==> config.mk <==
export PLATFORM = asap7
export DESIGN_NAME = wb_wbuf
export DESIGN_NICKNAME = d
export VERILOG_FILES = /design/src/rtl/wb_wbuf.sv
export SDC_FILE = /design/constraint.sdc
export NUM_CORES = 1
export LEC_CHECK = 0
export ABC_AREA = 1
export BUFFER_PORTS_ARGS = -buffer_cell BUFx2_ASAP7_75t_R
export CAP_MARGIN = 5
export CORE_UTILIZATION = 40
export CORNER = WC
export CTS_CLUSTER_SIZE = 10
export DETAILED_ROUTE_END_ITERATION = 10
export GPL_ROUTABILITY_DRIVEN = 0
export SYNTH_ARGS = -nofsm -noshare
export SYNTH_HDL_FRONTEND = slang
export SYNTH_SLANG_ARGS = --single-unit
==> constraint.sdc <==
# times in ps, capacitances in fF
create_clock -name wb_clk -period 850 [get_ports wb_clk]
set_input_delay 42.5 -clock wb_clk [delete_from_list [all_inputs] [get_ports wb_clk]]
set_output_delay 42.5 -clock wb_clk [all_outputs]
set_load 5 [all_outputs]
==> src/rtl/wb_wbuf.sv <==
// Posted-write buffer between a CPU data bus and a Wishbone arbiter port.
// Writes are acked at once and drained in order; reads wait for the drain.
module wb_wbuf #(
  parameter int DEPTH = 4
) (
  input  logic        wb_clk,
  input  logic        wb_rst_n,
  input  logic        s_cyc,
  input  logic        s_we,
  input  logic [3:0]  s_sel,
  input  logic [31:0] s_adr,
  input  logic [31:0] s_dat,
  output logic        s_ack,
  output logic [31:0] s_rdt,
  output logic        m_cyc,
  output logic        m_we,
  output logic [3:0]  m_sel,
  output logic [31:0] m_adr,
  output logic [31:0] m_dat,
  input  logic        m_ack,
  input  logic [31:0] m_rdt,
  output logic        wbuf_empty
);

  localparam int PW = (DEPTH > 1) ? $clog2(DEPTH) : 1;
  localparam int CW = $clog2(DEPTH + 1);
  localparam logic [CW-1:0] FULL = CW'(DEPTH);

  typedef enum logic [1:0] {
    IDLE,
    WRITE,
    READ,
    GAP
  } state_t;

  state_t state, state_n;

  logic [31:0]   fifo_adr [DEPTH];
  logic [31:0]   fifo_dat [DEPTH];
  logic [3:0]    fifo_sel [DEPTH];
  logic [PW-1:0] wr_ptr, rd_ptr;
  logic [CW-1:0] count;

  logic push, pop, rd_done;

  // Acceptance looks only at the registered count and s_ack,
  // never at the FSM, so posting continues during a drain.
  assign push    = s_cyc & s_we & ~s_ack & (count != FULL);
  assign pop     = (state == WRITE) & m_ack;
  assign rd_done = (state == READ) & m_ack;

  always_ff @(posedge wb_clk) begin
    if (push) begin
      fifo_adr[wr_ptr] <= s_adr;
      fifo_dat[wr_ptr] <= s_dat;
      fifo_sel[wr_ptr] <= s_sel;
    end
  end

  always_ff @(posedge wb_clk or negedge wb_rst_n) begin
    if (!wb_rst_n) begin
      wr_ptr <= '0;
      rd_ptr <= '0;
      count  <= '0;
    end else begin
      if (push) wr_ptr <= wr_ptr + PW'(1);
      if (pop)  rd_ptr <= rd_ptr + PW'(1);
      case ({push, pop})
        2'b10:   count <= count + CW'(1);
        2'b01:   count <= count - CW'(1);
        default: count <= count;
      endcase
    end
  end

  always_ff @(posedge wb_clk or negedge wb_rst_n) begin
    if (!wb_rst_n) begin
      state <= IDLE;
      s_ack <= 1'b0;
      s_rdt <= '0;
    end else begin
      state <= state_n;
      s_ack <= push | rd_done;
      s_rdt <= rd_done ? m_rdt : '0;
    end
  end

  always_comb begin
    state_n = state;
    m_cyc   = 1'b0;
    m_we    = 1'b0;
    m_sel   = '0;
    m_adr   = '0;
    m_dat   = '0;
    unique case (state)
      IDLE: begin
        if (count != '0)
          state_n = WRITE;
        else if (s_cyc & ~s_we & ~s_ack)
          state_n = READ;
      end
      WRITE: begin
        m_cyc = 1'b1;
        m_we  = 1'b1;
        m_sel = fifo_sel[rd_ptr];
        m_adr = fifo_adr[rd_ptr];
        m_dat = fifo_dat[rd_ptr];
        if (m_ack) state_n = GAP;
      end
      READ: begin
        m_cyc = 1'b1;
        m_adr = s_adr;
        if (m_ack) state_n = GAP;
      end
      GAP: state_n = IDLE;
      default: state_n = IDLE;
    endcase
  end

  assign wbuf_empty = (count == '0) & (state != WRITE);

endmodule

Word-level counts from Yosys, hierarchy flattened
Memory sizes are Yosys's and may differ from the RTL's.
Cells that the tools add are included.
Widths: inputs -> output; s select.
{"block": "classes", "muxes": 13, "eq_ne": 9, "bitwise_logic": 11, "addsub": 4, "n_reduce_logical": 6}
{"operator": "$mux 32", "count": 2}
{"operator": "$pmux 32 s2", "count": 1}
{"operator": "$and 1x1->1", "count": 8}
{"operator": "$eq 2x2->1 const B", "count": 3}
{"operator": "$mux 2", "count": 3}
{"operator": "$ne 3x3->1 const B", "count": 2}
{"operator": "$pmux 2 s3", "count": 1}
{"operator": "$pmux 3 s2", "count": 1}
{"operator": "$add 2x1->2 const B", "count": 2}
{"operator": "$eq 2x1->1 const B", "count": 2}
{"operator": "$mux 1", "count": 4}
{"operator": "$mux 4", "count": 1}
{"operator": "$ne 2x1->1 const B", "count": 2}
{"operator": "$add 3x1->3 const B", "count": 1}
{"operator": "$logic_not 3->1", "count": 1}
{"operator": "$reduce_bool 3->1", "count": 1}
{"operator": "$sub 3x1->3 const B", "count": 1}
{"operator": "$logic_not 2->1", "count": 1}
{"operator": "$not 1->1", "count": 2}
{"operator": "$reduce_and 2->1", "count": 1}
{"operator": "$reduce_bool 2->1", "count": 1}
{"operator": "$reduce_or 2->1", "count": 1}
{"operator": "$or 1x1->1", "count": 1}
{"block": "word_totals", "memories": 3, "register_bits": 42, "input_bits": 105, "wordCells": 52, "out_inout_bits": 104, "ramBits": 272}
{"name": "fifo_adr", "words": 4, "width": 32, "read_ports": 1, "rd_ports_with_merged_regs": 0, "wr": 1, "line_no": "38", "text": "logic [31:0] fifo_adr [DEPTH];"}
{"name": "fifo_dat", "words": 4, "width": 32, "read_ports": 1, "rd_ports_with_merged_regs": 0, "wr": 1, "line_no": "39", "text": "logic [31:0] fifo_dat [DEPTH];"}
{"name": "fifo_sel", "words": 4, "width": 4, "read_ports": 1, "rd_ports_with_merged_regs": 0, "wr": 1, "line_no": "40", "text": "logic [3:0] fifo_sel [DEPTH];"}

Longest topological paths before layout
Gate-level depths: netlist (run 1).
{"block": "logic_depth", "ltp_word": 6, "depth_mapped": 8, "ltp_nobuf": 7}

Worst setup path before layout (run 1)
No wires, ideal clock.
{"block": "synth_timing", "path_kind": "flip-flop to flip-flop", "startpoint": "register count[1]", "endpoint": "memory fifo_dat[3][30]", "t_required_ps": 820.1, "path_buffers": 1, "arrival_ps": 418.3, "setup_ps": 29.9, "stages_incl_launch_ff": 9, "period_less_slack_ps": 448.2, "slack_ps": 401.8, "path_cell_list": "DFFASRHQNx1 -> NAND2x2 -> NOR2x2 -> NOR2x2 -> NAND2x2 -> NOR2x2 -> BUFx2 -> NAND2x1 -> OAI21x1"}
{"block": "synth_between", "elab_chain_len": 4}
{"item": "start: declaration", "line_no": "42", "text": "logic [CW-1:0] count;"}
{"item": "start signal: assignment", "line_no": "69", "text": "2'b10: count <= count + CW'(1);"}
{"item": "start signal: assignment", "line_no": "70", "text": "2'b01: count <= count - CW'(1);"}
{"item": "start signal: assignment", "line_no": "71", "text": "default: count <= count;"}
{"item": "$ne 3x3->1", "line_no": "48", "text": "assign push = s_cyc & s_we & ~s_ack & (count != FULL);"}
{"item": "$and 1x1->1", "line_no": "48"}
{"item": "$mux 1", "line_no": "53", "text": "if (push) begin"}
{"item": "$mux 1 (not written as such)", "line_no": "55", "text": "fifo_dat[wr_ptr] <= s_dat;"}
{"item": "end: declaration", "line_no": "39"}
No other way between the ends.

Worst setup path after layout (run 1)
{"block": "layout_timing", "startpoint": "register rd_ptr[1]", "endpoint": "output port m_dat[25]"}
{"block": "layout_between", "elab_chain_len": 2}
{"item": "start: declaration", "line_no": "41", "text": "logic [PW-1:0] wr_ptr, rd_ptr;"}
{"item": "start signal: assignment", "line_no": "67", "text": "if (pop) rd_ptr <= rd_ptr + PW'(1);"}
{"item": "$mem_v2 4x32"}
{"item": "$mux 32", "line_no": "95", "text": "unique case (state)"}
{"item": "end: declaration", "line_no": "19", "text": "output logic [31:0] m_dat,"}
No other way between the ends.

==> results_dict.tcl, run 1 <==
set metrics [dict create \
    fin_skew_ps 12.4 \
    crit-reg2reg-capture "fifo_dat[1][6]" \
    cp.arrival_ps 640 \
    grt_pass1_vias 14000 \
    yosysTopAreaCell "DFFHQNx1" \
    hp-class "input port to async pin" \
    crit_top_cell "AO21x1" \
    worst_r2r_path_depth 8 \
    maxCapViolCount 0 \
    num_vias 14800 \
    syn_inst 1478 \
    slowest_stage "BUFx5" \
    wire_per_inst_um 2.16 \
    path_class "flop to output pin" \
    startpoint_type "flop" \
    slew_headroom -0.221 \
    cts_buffer_depth 3 \
    cts-htree-levels 2 \
    root_buffer "BUFx8" \
    drt-vias-per-instance 7.02 \
    rows 84 \
    drt_pass1_iterations 3 \
    synth_seq_area_share 0.454 \
    wl_m2_um 1870 \
    ys_ff_latch 314 \
    grt_max_degree 105 \
    async_flop_share 0.134 \
    ios 209 \
    min_period_ps 682 \
    fp.dieH_um 24.9 \
    critPathMaxStageDelay_ps 114 \
    syn2layout_area_growth_pct 21.6 \
    coreArea_um2 518 \
    synth_commonest_cells "OAI21x1 (308), NAND2x1 (278), DFFHQNx1 (272)" \
    final_cell_area_um2 255 \
    worst-path-buf-inv 3 \
    die_w_um 24.9 \
    ant_nets 0 \
    p_per_area_nw_per_um2 7730 \
    grt_remaining_overflow 0 \
    path_max_fanout 68 \
    clkLatencyLatePin_ps 131 \
    worst_ep_required_time_ps 808 \
    finish.net_count 2028 \
    cts_buffers 37 \
    violations "max-slew violations" \
    status "complete, but fails checks" \
    p_leak_nw 2940 \
    synth.avg_cell_area_um2 0.142 \
    vdd_ir_drop_max_mv 2.53 \
    worstMarginPinSlew_ps 391 \
    cts_tree "done" \
    start_util 0.404 \
    synth.top_cells.by_area "DFFHQNx1 (38%), OAI21x1 (17%), NAND2x1 (12%), DFFASRHQNx1 (7.6%), AO21x1 (6.1%)" \
    path_cells "INVx4 -> BUFx5 -> AO21x1 -> AO21x1 -> AOI21x1 -> BUFx2" \
    drive_gt1_frac 0.335 \
    place.detailed.hpwl_um 2830 \
    r2r-start "count[1]" \
    route.detailed.drc 0 \
    synth.top_cell.area_share 0.379 \
    io_buffers 208 \
    routed_wl_um 4540 \
    finalSetupViolCount 0 \
    yosys.cell_types.count 27 \
    crit_family "buffers and inverters" \
    ys.flop_type "DFFHQNx1" \
    maxSlewViolCount 56 \
    wl_m3_um 2180 \
    gr-usage-all-layers 0.0896 \
    cts.sinks 314 \
    crit_path_end_kind "output pin" \
    place_area_um2 225 \
    reg2reg_setup_slack_ps 238 \
    wl_m4_um 356 \
    max_freq_ghz 1.47 \
    drt_iter0_markers 198 \
    setup_tns_ps 0 \
    postCtsSetupRepairBufs 0 \
    yosys_warnings 1 \
    clk_pin_slew_ps 16 \
    hold_viol_final 0 \
    post-route-period-util 0.803 \
    grt_pass1_wl_um 7240 \
    synth_area_um2 210 \
    yosysMostFrequentCell "OAI21x1" \
    rsz0062_at_grt "no" \
    die-area_um2 619 \
    diodes 0 \
]
-- final cells by class --
class                           count  area, um^2
Fill cell                        2598         263
Tie cell                           42        1.84
Clock inverter                      2       0.248
Multi-Input combinational cell    997         102
Tap cell                          168        4.90
Clock buffer                       46        12.3
Sequential cell                   314        95.2
Inverter                           47        2.16
Timing Repair Buffer              484        36.3
-- cells in the final DEF, fill, tap and decap left out --
cell,n
AND2x2,3
AND3x1,34
AO21x1,147
AO22x1,32
AOI21x1,70
AOI22x1,1
BUFx16f,34
BUFx2,473
BUFx3,2
BUFx5,7
BUFx6f,9
BUFx8,5
DFFASRHQNx1,42
DFFHQNx1,272
INVx1,44
INVx2,1
INVx4,2
INVx5,1
INVx8,1
NAND2x1,278
NAND2x2,2
NAND3x1,5
NOR2x1,6
NOR2x2,4
NOR3x1,2
OA21x2,65
OAI21x1,308
OR2x2,32
OR3x1,1
OR4x1,1
TIEHIx1,42
XOR2x2,6
-- metrics by stage --
step	utilization	worst slack [ps]	power [mW]	cells	hold WS (ps)
finish	0.492	168	1.97	2100	7.81
global route	0.492	139	2.05	2100	5.25
CTS	0.492	166	1.98	2100	4.26
detailed placement	0.434	252	1.60	1814	70.0
global placement	0.434	261	1.59	1814	70.1
floorplan	-	402	1.44	1519	14.3
-- where the power goes --
| group | switching, mW | total (mW) | internal [mW] |
|---|---|---|---|
| combinational | 0.464 | 0.830 | 0.364 |
| sequential | 0.121 | 0.767 | 0.645 |
| clock | 0.138 | 0.375 | 0.236 |
| total | 0.724 | 1.97 | 1.24 |
-- state kept, by name (all words and copies together), names as in the netlist --
signal and count:
s_rdt 32, count 3, fifo_sel 16, fifo_dat 128
rd_ptr 2, s_ack 1, state 2, fifo_adr 128
wr_ptr 2
-- what timing repair did --
item | CTS | global route
endpoints found under the hold margin | 325 | 0
resized for setup | 0 | 0
hold buffers | 238 | 0
-- worst min-delay path, cell delays in order --
cell   delay (ps)
BUFx2          19
BUFx2          23
BUFx2          28
BUFx2          69
-- cell families after synthesis --
| group | after synthesis | synth area share |
|---|---|---|
| xor gates and xnor gates | 6 | 0.00459 |
| buffers and inverters | 166 | 0.0587 |
| other | 1 | 0.000209 |
| and+or+nand+nor | 368 | 0.158 |
| AOI/OAI and AO/OA | 623 | 0.324 |
| DFF | 314 | 0.454 |
-- worst max path at each step --
| stage | start | endpoint | depth (start not counted) |
|---|---|---|---|
| 2_1_floorplan | count[1] | fifo_dat[3][30] | 8 |
| 3_3_place_gp | count[0] | fifo_dat[1][6] | 8 |
| 3_5_place_dp | count[0] | fifo_dat[1][9] | 8 |
| 4_1_cts | rd_ptr[0] | m_adr[24] | 6 |
| 5_1_grt | rd_ptr[1] | m_dat[25] | 6 |
| 6_report | rd_ptr[1] | m_dat[25] | 6 |
-- per-layer routing --
metal / vias up / global-route usage
M7: - / 0
M4: 163 / 0.0237
M5: 2 / 0.0187
M3: 622 / 0.180
M6: 0 / 0
M2: 8143 / 0.214
M1: 5822 / -
Power figures use the tool's default switching activity.
==> inputs of run 2 (changes only) <==
==> constraint.sdc (replaced) <==
# times in ps, capacitances in fF
create_clock -name wb_clk -period 571 [get_ports wb_clk]
set_input_delay 28.55 -clock wb_clk [delete_from_list [all_inputs] [get_ports wb_clk]]
set_output_delay 28.55 -clock wb_clk [all_outputs]
set_load 5 [all_outputs]
==> run 2 against run 1 <==
The run now ends clean. Die area unchanged. Hold slack worse by 3.1 ps. Sequential power increased by 49%. Count of clock-buffer cells in the layout fell by 1. Non-clock buffer count rose by 160. Clock skew shrank 0.50 ps. Sequential share of layout area is 1.9 points lower. Clock power increased by 49%.
==> results_dict.tcl, run 2 (synthesized netlist as in run 1, its figures left out) <==
set metrics [dict create \
    status "complete, no violations" \
    wl_m3_um 2380 \
    final_cell_area_um2 268 \
    path_max_fanout 12 \
    holdPathEnd "fifo_adr[2][31]" \
    clkLatencyLatePin_ps 130 \
    reg2reg_setup_slack_ps 27 \
    n_fill_cell 2662 \
    syn2layout_area_growth_pct 28.1 \
    drt_pass1_iterations 3 \
    place.detailed.hpwl_um 2940 \
    worst_ep_required_time_ps 542 \
    die_w_um 24.9 \
    worst_r2r_path_depth 9 \
    worst-path-buf-inv 3 \
    route.detailed.drc 0 \
    max_freq_ghz 1.81 \
    p_leak_nw 3190 \
    slowest_stage "DFFASRHQNx1" \
    hp-class "input port to flop" \
    num_vias 15700 \
    fin_total_pwr_mw 2.98 \
    wl_m2_um 1970 \
    dp.cells 1832 \
    regArea_um2 95.2 \
    path_cells "BUFx6f -> INVx2 -> OR2x2 -> AOI21x1 -> AO22x1 -> BUFx2" \
    cp.arrival_ps 524 \
    clk_pin_slew_ps 17 \
    multi_input_area_um2 102 \
    place_area_um2 227 \
    crit_path_end_kind "output pin" \
    fp.dieH_um 24.9 \
    vdd_ir_drop_max_mv 3.27 \
    crit_family "buffers and inverters" \
    maxCapViolCount 0 \
    finalSetupViolCount 0 \
    cts_tree "done" \
    start_util 0.404 \
    die-area_um2 619 \
    drive_gt1_frac 0.387 \
    startpoint_type "flop" \
    diodes 0 \
    crit-reg2reg-capture "fifo_sel[2][1]" \
    ios 209 \
    critPathMaxStageDelay_ps 134 \
    wl_m4_um 394 \
    drt-vias-per-instance 6.93 \
    grt_pass1_wl_um 7660 \
    finish.net_count 2192 \
    wire_per_inst_um 2.16 \
    rows 84 \
    maxSlewViolCount 0 \
    slew_headroom 0.403 \
    cts-htree-levels 2 \
    grt_remaining_overflow 0 \
    path_class "flop to output pin" \
    final_common_cell "BUFx2" \
    grt_max_degree 105 \
    routed_wl_um 4890 \
    cts_buffers 37 \
    post-route-period-util 0.967 \
    top_regs "fifo_adr: 128 flops, fifo_dat: 128 flops, s_rdt: 32 flops" \
    hp-start "s_adr[31]" \
    ant_nets 0 \
    holdPathStages 5 \
    fin_skew_ps 11.9 \
    final_cell_mix "BUFx2 (610), OAI21x1 (308), NAND2x1 (278), DFFHQNx1 (272), AO21x1 (147)" \
    p_per_area_nw_per_um2 11100 \
    root_buffer "BUFx8" \
    io_buffers 208 \
    min_period_ps 552 \
    coreArea_um2 518 \
    cts_buffer_depth 3 \
    gr-usage-all-layers 0.0951 \
    setup_tns_ps 0 \
    r2r-start "count[1]" \
    cts.sinks 314 \
    worstMarginPinSlew_ps 191 \
    hold_viol_final 0 \
    drt_iter0_markers 167 \
    grt_pass1_vias 15100 \
    fin_cells 2263 \
]
-- run 2: cell count changes in the layout (fill, tap and decap cells not counted), moves of 2 or more --
cell and change:
BUFx3 +10, BUFx6f +8, BUFx2 +137, BUFx10 +3, BUFx5 -2
-- run 2: per-stage QoR --
stage	hold slack (ps)	utilization	worst slack, ps
finish	4.71	0.518	18.9
global route	0.0490	0.518	-0.507
CTS	0.229	0.516	3.28
detailed placement	58.3	0.439	63.4
global placement	57.6	0.439	70.3
floorplan	0.302	-	123
-- run 2: final cells by class --
| class | count | share of cell area |
|---|---|---|
| timing repair buffer | 644 | 0.184 |
| timing repair inverter | 4 | 0.00109 |
| tie | 42 | 0.00684 |
| multi-input combinational | 997 | 0.380 |
| clock buffer | 45 | 0.0455 |
| clock inverter | 2 | 0.000923 |
| tap | 168 | 0.0183 |
| inverter | 47 | 0.00826 |
| sequential | 314 | 0.355 |
-- run 2: what timing repair did --
action,CTS,global route
hold buffers,372,2
resized for setup,7,14
hold endpoints to repair,332,2
setup buffers,1,5
gates cloned,1,3
endpoints found under the setup margin,53,63
-- run 2: how the worst max path moves through the flow --
stage              start               to  slack, ps  cells past startpoint
2_1_floorplan   count[1]  fifo_dat[3][30]        123                      8
3_3_place_gp    count[0]   fifo_adr[3][2]         70                      8
3_5_place_dp    count[1]  fifo_dat[3][25]         63                      8
4_1_cts         state[1]        m_adr[11]          3                      6
5_1_grt        rd_ptr[0]        m_adr[23]       -0.5                      6
6_report       rd_ptr[0]        m_adr[23]         19                      6
-- run 2: layer usage --
layer	track usage	vias up	part of all wire
M1	-	6149	-
M2	0.222	8659	0.40
M3	0.196	723	0.49
M4	0.0225	157	0.081
M5	0.0224	0	0.031
M6	0	0	0
M7	0	-	0
-- run 2: worst register-to-register path, stage delays in order (launching register included) --
cell and delay, ps:
DFFASRHQNx1 125, NAND2x2 54, NOR2x2 28, NOR2x2 49, AND3x1 67, BUFx6f 50, BUFx6f 62, NAND2x1 34
BUFx2 35, OAI21x1 11
-- run 2: power by group --
group | switching (mW) | total (mW) | internal, mW
registers | 0.182 | 1.14 | 0.960
logic | 0.709 | 1.28 | 0.567
clock network | 0.208 | 0.558 | 0.350
==> inputs of run 3 (changes only) <==
--- a/config.mk
+++ b/config.mk
@@ -13,6 +13,7 @@
 export CTS_CLUSTER_SIZE = 10
 export DETAILED_ROUTE_END_ITERATION = 10
 export GPL_ROUTABILITY_DRIVEN = 0
+export GPL_TIMING_DRIVEN = 0
 export SYNTH_ARGS = -nofsm -noshare
 export SYNTH_HDL_FRONTEND = slang
 export SYNTH_SLANG_ARGS = --single-unit
==> run 3 against run 2 <==
Register-to-register slack hardly changed. Global-route usage is 1.4 points higher. Core utilization is 0.89 points higher. Largest power group unchanged. Fmax is 0.48% lower. Via count is 4.9% higher. Sequential cell count stayed put. Clock power hardly changed.
==> results_dict.tcl, run 3 (synthesized netlist as in run 1, its figures left out) <==
set metrics [dict create \
    status "complete, no violations" \
    grt_pass1_vias 15700 \
    dp.cells 1894 \
    m2_usage 0.252 \
    cts_buffer_depth 3 \
    num_vias 16500 \
    drt_iter0_markers 223 \
    pre_cts_ws_ps 31.8 \
    die_w_um 24.9 \
    reg2reg_setup_slack_ps 26 \
    fin_cells 2328 \
    min_period_ps 555 \
    rsz0062_at_grt "no" \
    n_fill_cell 2679 \
    drt-vias-per-instance 7.07 \
    cp.arrival_ps 526 \
    slew_headroom 0.487 \
    rows 84 \
    io_buffers 207 \
    fin_total_pwr_mw 3.03 \
    cts-htree-levels 2 \
    hold_viol_final 0 \
    p_leak_nw 3280 \
    holdPathEnd "fifo_adr[2][27]" \
    hp-class "input port to flop" \
    grt-busiest-layer "M2" \
    gr-usage-all-layers 0.109 \
    final_cell_area_um2 273 \
    finish.utilization 0.527 \
    maxSlewViolCount 0 \
    path_max_fanout 10 \
    routed_wl_um 5590 \
    worst_r2r_path_depth 9 \
    die-area_um2 619 \
    clk_pin_slew_ps 17 \
    ant_nets 0 \
    cts_tree "done" \
    place_area_um2 231 \
    crit-reg2reg-capture "fifo_adr[3][20]" \
    max_freq_ghz 1.80 \
    holdPathStages 5 \
    fin_skew_ps 12.3 \
    wire_per_inst_um 2.40 \
    whs_ps 3.51 \
    worst_ep_required_time_ps 542 \
    post-route-period-util 0.972 \
    grt_max_degree 43 \
    start_util 0.404 \
    finalSetupViolCount 0 \
    crit_path_end_kind "output pin" \
    route.detailed.drc 0 \
    vdd_ir_drop_max_mv 2.93 \
    p_per_area_nw_per_um2 11100 \
    root_buffer "BUFx8" \
    maxCapViolCount 0 \
    grt_pass1_wl_um 8520 \
    m4_usage 0.0247 \
    clkLatencyLatePin_ps 130 \
    cts.sinks 314 \
    ios 209 \
    grt_remaining_overflow 0 \
    finish.net_count 2257 \
    top_regs "fifo_adr: 128 flops, fifo_dat: 128 flops, s_rdt: 32 flops" \
    coreArea_um2 518 \
    diodes 0 \
    path_class "flop to output pin" \
    setup_tns_ps 0 \
    final_common_cell "BUFx2" \
    place.detailed.hpwl_um 3700 \
    cts_buffers 37 \
    r2r-start "count[0]" \
    startpoint_type "flop" \
    drt_pass1_iterations 4 \
    worstMarginPinSlew_ps 164 \
    use_m3 0.230 \
    drive_gt1_frac 0.406 \
    syn2layout_area_growth_pct 30.3 \
    setup_slack_ps 16.2 \
    fp.dieH_um 24.9 \
    hp-start "s_adr[27]" \
    final_cell_mix "BUFx2 (648), OAI21x1 (308), NAND2x1 (277), DFFHQNx1 (272), AO21x1 (147)" \
]
==> run 3: worst max path at each step <==
stage,start,to,slack [ps],cells after the start
after global placement,rd_ptr[1],m_adr[27],31,7
after CTS,state[1],m_adr[30],0.2,7
final,rd_ptr[1],m_adr[27],16,7
after global routing,rd_ptr[0],m_adr[15],0.1,6
after floorplan,count[1],fifo_dat[3][30],123,8
after detailed placement,rd_ptr[1],m_adr[27],32,7
==> run 3: area by class of cell <==
| type | count | area [um^2] | area share |
|---|---|---|---|
| tie cells | 42 | 1.84 | 0.00673 |
| repair buffers | 594 | 43.4 | 0.159 |
| flip-flops and latches | 314 | 95.2 | 0.349 |
| clock inverters | 2 | 0.248 | 0.000908 |
| inverters | 47 | 2.11 | 0.00774 |
| plain buffers | 119 | 11.1 | 0.0405 |
| well taps | 168 | 4.90 | 0.0179 |
| multi-input cells | 997 | 102 | 0.374 |
| clock buffers | 45 | 12.2 | 0.0448 |
==> run 3: worst max-delay path, stage by stage (launching register included) <==
cell and delay (ps):
DFFASRHQNx1 111, BUFx3 51, BUFx4f 45, BUFx4f 46, OA21x2 33, AOI21x1 16, AO22x1 42, BUFx2 47
==> run 3: repair_timing <==
action	in CTS	in global routing
endpoints found under the setup margin	70	36
pin swaps	0	1
setup buffers	6	1
hold buffers	377	3
hold endpoints to repair	352	4
==> run 3: routing by layer <==
metal | part of all wire | vias up | wire length, um
M7 | 0 | - | 0
M6 | 0 | 0 | 0
M5 | 0.031 | 0 | 171
M4 | 0.083 | 166 | 462
M3 | 0.50 | 843 | 2770
M2 | 0.39 | 9175 | 2180
M1 | - | 6279 | -
==> run 3: where the power goes <==
part	leakage [nW]	internal [mW]	total, mW	switching [mW]
sequential	921	0.960	1.14	0.179
combinational	2090	0.590	1.33	0.739
clock	267	0.350	0.559	0.209
total	3280	1.90	3.03	1.13
